--- src/rtl/bus_master.sv ---
// CPU-side bus master: takes one load/store from the core at a time, runs it on the
// shared system bus and returns read data, or an error when no slave answers in time.
module bus_master #(
  parameter int DATA_WIDTH = 32,
  parameter int ADDR_WIDTH = 32,
  parameter int TIMEOUT    = 255
) (
  input  logic                  clk,
  input  logic                  rst_n,
  input  logic                  req_valid,
  output logic                  req_ready,
  input  logic                  req_we,
  input  logic [ADDR_WIDTH-1:0] req_addr,
  input  logic [DATA_WIDTH-1:0] req_wdata,
  output logic                  resp_valid,
  output logic [DATA_WIDTH-1:0] resp_rdata,
  output logic                  resp_err,
  output logic [ADDR_WIDTH-1:0] BUS_addr,
  output logic [DATA_WIDTH-1:0] BUS_wdata,
  output logic                  BUS_mode,
  output logic                  BUS_valid,
  input  logic                  BUS_wready,
  input  logic                  BUS_rvalid,
  input  logic [DATA_WIDTH-1:0] BUS_rdata,
  output logic                  BUS_rready,
  output logic [1:0]            dbg_state
);

  typedef enum logic [1:0] {
    S_IDLE = 2'd0,
    S_WR   = 2'd1,
    S_RD   = 2'd2,
    S_RESP = 2'd3
  } state_e;

  localparam logic [15:0] CNT_LAST = 16'(TIMEOUT - 1);

  state_e                  state_q;
  logic [15:0]             cnt_q;
  logic [ADDR_WIDTH-1:0]   bus_addr_q;
  logic [DATA_WIDTH-1:0]   bus_wdata_q;
  logic                    bus_mode_q;
  logic                    bus_valid_q;
  logic                    resp_valid_q;
  logic                    resp_err_q;
  logic [DATA_WIDTH-1:0]   resp_rdata_q;

  // Handshakes: a core request transfers on a posedge where req_valid & req_ready;
  // a bus transfer completes on the posedge where the slave's BUS_wready (write) or
  // BUS_rvalid (read) is sampled high while BUS_valid is held; BUS_rready only echoes
  // BUS_rvalid during a read so the slave never sees it early.
  always_ff @(posedge clk) begin
    if (!rst_n) begin
      state_q      <= S_IDLE;
      cnt_q        <= '0;
      bus_addr_q   <= '0;
      bus_wdata_q  <= '0;
      bus_mode_q   <= 1'b0;
      bus_valid_q  <= 1'b0;
      resp_valid_q <= 1'b0;
      resp_err_q   <= 1'b0;
      resp_rdata_q <= '0;
    end else begin
      resp_valid_q <= 1'b0;
      resp_err_q   <= 1'b0;
      case (state_q)
        S_IDLE: begin
          if (req_valid) begin
            bus_addr_q  <= req_addr;
            bus_wdata_q <= req_wdata;
            bus_mode_q  <= req_we;
            bus_valid_q <= 1'b1;
            cnt_q       <= '0;
            state_q     <= req_we ? S_WR : S_RD;
          end
        end
        S_WR: begin
          if (BUS_wready) begin
            bus_valid_q  <= 1'b0;
            resp_valid_q <= 1'b1;
            resp_rdata_q <= '0;
            state_q      <= S_RESP;
          end else if (cnt_q == CNT_LAST) begin
            bus_valid_q  <= 1'b0;
            resp_valid_q <= 1'b1;
            resp_err_q   <= 1'b1;
            resp_rdata_q <= '0;
            state_q      <= S_RESP;
          end else begin
            cnt_q <= cnt_q + 16'd1;
          end
        end
        S_RD: begin
          // A response arriving on the last counter value still wins over the timeout.
          if (BUS_rvalid) begin
            bus_valid_q  <= 1'b0;
            resp_valid_q <= 1'b1;
            resp_rdata_q <= BUS_rdata;
            state_q      <= S_RESP;
          end else if (cnt_q == CNT_LAST) begin
            bus_valid_q  <= 1'b0;
            resp_valid_q <= 1'b1;
            resp_err_q   <= 1'b1;
            resp_rdata_q <= '0;
            state_q      <= S_RESP;
          end else begin
            cnt_q <= cnt_q + 16'd1;
          end
        end
        S_RESP: begin
          state_q <= S_IDLE;
        end
        default: begin
          state_q <= S_IDLE;
        end
      endcase
    end
  end

  assign req_ready  = (state_q == S_IDLE);
  assign BUS_rready = (state_q == S_RD) & BUS_rvalid;
  assign BUS_addr   = bus_addr_q;
  assign BUS_wdata  = bus_wdata_q;
  assign BUS_mode   = bus_mode_q;
  assign BUS_valid  = bus_valid_q;
  assign resp_valid = resp_valid_q;
  assign resp_err   = resp_err_q;
  assign resp_rdata = resp_rdata_q;
  assign dbg_state  = state_q;

endmodule
--- config.mk ---
export PLATFORM = asap7
export DESIGN_NAME = bus_master
export DESIGN_NICKNAME = d
export VERILOG_FILES = /design/src/rtl/bus_master.sv
export SDC_FILE = /design/constraint.sdc
export NUM_CORES = 1
export LEC_CHECK = 0
export BUFFER_PORTS_ARGS = -buffer_cell BUFx2_ASAP7_75t_R
export CAP_MARGIN = 20
export CORE_MARGIN = 1
export CORE_UTILIZATION = 40
export CORNER = TC
export CTS_CLUSTER_DIAMETER = 15
export DETAILED_ROUTE_END_ITERATION = 16
export PLACE_DENSITY = 0.75
export SYNTH_ARGS = -nofsm -noshare
export SYNTH_HDL_FRONTEND = slang
export SYNTH_SLANG_ARGS = --single-unit
--- constraint.sdc ---
# times in ps, capacitances in fF
create_clock -name clk -period 290 [get_ports clk]
set_input_delay 29 -clock clk [delete_from_list [all_inputs] [get_ports clk]]
set_output_delay 29 -clock clk [all_outputs]
set_load 1 [all_outputs]
==> flow_summary.yaml <==
clock_tree:
  cts_buffer_depth: 2
  ctsHtreeMaxLevel: 4
  clk_pin_slew_ps: 14
  cts_root_buf: "BUFx4"
  numClockSinks: 118
  numCtsBuffers: 17
  cts_tree: "built"
  clk_latency_ps: 85
route:
  antenna_left: 0
  finalWirelength_um: 2020
  vias: 6940
  drt_iter0_markers: 196
  wire_per_inst_um: 1.87
  drcViolationCount: 0
  first_pass_iters: 4
  viasPerCell: 6.43
timing:
  finalHoldViolCount: 0
  max_freq_mhz: 3610
  worst_pin_slew_ps: 173
  setup_violations: 0
  rsz0062_at_grt: "no"
  slew_violations: 0
  fin_crit_ps: 277
  max-slew-margin-rel_pct: 45.9
  final.setup.worst_slack_ps: 12.9
  finClkSkew_ps: 6.90
  whs_ps: 3.79
  min_period_over_period_pct: 95.6
power_and_ir_drop:
  sw_frac_of_total_pct: 26.2
  ir_drop_mv: 4.10
  p_per_area_mw_per_mm2: 12800
  switchingPower_uw: 369
  p_seq_share_pct: 39.7
  clockPowerShare_pct: 37.1
  p_int_mw: 1.04
  pwr-share-comb_pct: 23.3
  leakagePower_nw: 104
critical_path:
  crit_fanout: 34
  critPathCaptureType: "primary output"
  crit_path_start: "dbg_state[1]"
  r2r_start: "dbg_state[0]"
  worst-endpoint-arrival_ps: 248
  worstPathRequired_ps: 261
  worst-setup-path-type: "flop to primary output"
  crit_path_start_kind: "flop"
global_route:
  grt_pass1_vias: 6505
  grt_pass1_wl_um: 3140
  grt_start_max_net_pins: 84
  grt_usage_pct: 9.98
  globalRouteOverflowTotal: 0
synth:
  syn_inst: 568
  syn_area_per_cell_um2: 0.129
  yosysSeqAreaShare_pct: 47.1
  ys_seq_elements: 118
  netlist_area_um2: 73.0
  synth_nets: 670
  ys_warn_count: 1
  yosysUniqueCellTypes: 31
floorplan:
  core_um2: 178
  io_pins: 206
  die_h_um: 15.5
  start_util_pct: 41.0
  die_w_um: 15.5
  rows: 49
  die_area_um2: 241
placement:
  port_buffers: 205
  gp_congestion: 0.552
  dp.cells: 842
  hpwl_um: 1150
  dp_slack_ps: 6.70
final_layout:
  insertedDiodeCount: 0
  fill_cells: 804
  instances_no_fill: 1079
  drive_above_1_share_pct: 60.4
  nNetsFinal: 1070
  syn2layout_area_growth_pct: 50.4
run:
  cap_violations: 0
min_path:
  hp-start: "req_we"
  hold_class: "input port to flop"
run_status:
  status: "complete, no violations"
## cell type report
cell class	instances	area [um2]	share of cell area, %
well taps	98	2.86	2.60
repair buffers	429	32.4	29.5
multi-input cells	283	29.8	27.2
inverters	119	5.28	4.81
flip-flops and latches	118	34.4	31.4
clock buffers	23	4.24	3.86
clock inverters	9	0.773	0.704
## per-stage QoR
step                      setup TNS (ps)  power (mW)  area (um2)  utilization, %
after floorplan                        0       0.756        73.0               -
after global placement                 0       0.834        89.1            50.1
after detailed placement               0       0.835        89.1            50.1
after CTS                         -0.364        1.39         107            60.4
after global routing                   0        1.44         110            61.7
final                                  0        1.41         110            61.7
## metal layers
layer  vias to the layer above  share of wire [%]  track usage (%)  wire length (um)
M1                        2731                  -                -                 -
M2                        3568                 35             20.7               701
M3                         494                 49             19.8               997
M4                         147                9.7             3.60               197
M5                           0                6.2             4.77               125
M6                           0                  0                0                 0
M7                           -                  0                0                 0
## state kept, by name, summed over array words and instances (netlist names)
| register | cells |
|---|---|
| resp_err | 1 |
| BUS_mode | 1 |
| resp_rdata | 32 |
| resp_valid | 1 |
| cnt_q | 16 |
| BUS_wdata | 32 |
| BUS_addr | 32 |
| BUS_valid | 1 |
| dbg_state | 2 |
## worst paths after layout
check | end | slack, ps | depth (start not counted)
hold / removal | dbg_state[0] | 4 | 4
hold reg to reg | cnt_q[12] | 57 | 1
setup reg to reg | cnt_q[12] | 15 | 6
setup / recovery | req_ready | 13 | 4
## logic make-up after synthesis
family	Yosys count	share of synthesized area [%]
XOR/XNOR	4	0.879
AO/OA/AOI/OAI	192	28.7
flip-flops	118	47.1
AND/OR/NAND/NOR	87	11.0
buffers and inverters	167	12.3
## power groups by stage
| stage | Combinational (mW) | Clock, mW | Sequential [mW] |
|---|---|---|---|
| finish | 0.327 | 0.522 | 0.558 |
| global route | 0.343 | 0.543 | 0.559 |
| CTS | 0.311 | 0.527 | 0.557 |
| detailed placement | 0.262 | 0 | 0.573 |
| global placement | 0.262 | 0 | 0.572 |
| floorplan | 0.187 | 0 | 0.569 |
## Yosys cell counts
library cell | instances | area, um2
DFFHQNx1 | 118 | 34.4
INVx1 | 117 | 5.12
AO21x1 | 73 | 6.39
OA211x2 | 66 | 7.70
BUFx2 | 42 | 3.06
AND2x2 | 39 | 3.41
AO32x1 | 32 | 3.73
AND3x1 | 12 | 1.05
NAND2x1 | 7 | 0.612
OR3x1 | 7 | 0.612
AO31x2 | 5 | 1.17
AOI21x1 | 5 | 0.583
NOR2x1 | 5 | 0.437
OA21x2 | 5 | 0.510
AND4x1 | 4 | 0.408
BUFx3 | 4 | 0.350
AND5x1 | 3 | 0.350
OR4x1 | 3 | 0.306
OR5x1 | 3 | 0.350
AO21x2 | 2 | 0.204
AOI211x1 | 2 | 0.350
BUFx6f | 2 | 0.292
OR2x2 | 2 | 0.175
XNOR2x2 | 2 | 0.321
XOR2x2 | 2 | 0.321
INVx2 | 1 | 0.0583
INVx3 | 1 | 0.0729
NAND3x1 | 1 | 0.160
NOR3x1 | 1 | 0.160
OA31x2 | 1 | 0.219
OAI21x1 | 1 | 0.117
## what timing repair did
item	CTS	global route
endpoints found under the setup margin	2	3
hold endpoints to repair	99	11
resized for setup	11	6
hold buffers	176	20
cloned	1	1
pin swaps	1	2
setup buffers	2	5
## worst max-delay path: stages, from the launching register on
cell      delay [ps]
DFFHQNx2          73
NAND2x2           26
INVx3             12
BUFx16f           26
BUFx6f            23
## cells in the final DEF (no fill, tap or decap), drive strengths merged, types with 3 or more instances in the layout
| cell type | count |
|---|---|
| OR3 | 7 |
| INV | 128 |
| AO31 | 5 |
| DFFHQN | 118 |
| AND3 | 12 |
| BUF | 452 |
| AND4 | 4 |
| AND2 | 39 |
| AND5 | 3 |
| NAND2 | 7 |
| AO21 | 75 |
| OA21 | 5 |
| NOR2 | 5 |
| OA211 | 66 |
| OR5 | 3 |
| AO32 | 32 |
| AOI21 | 5 |
| OR4 | 3 |
No activity file was read; power rests on OpenSTA's default activity.
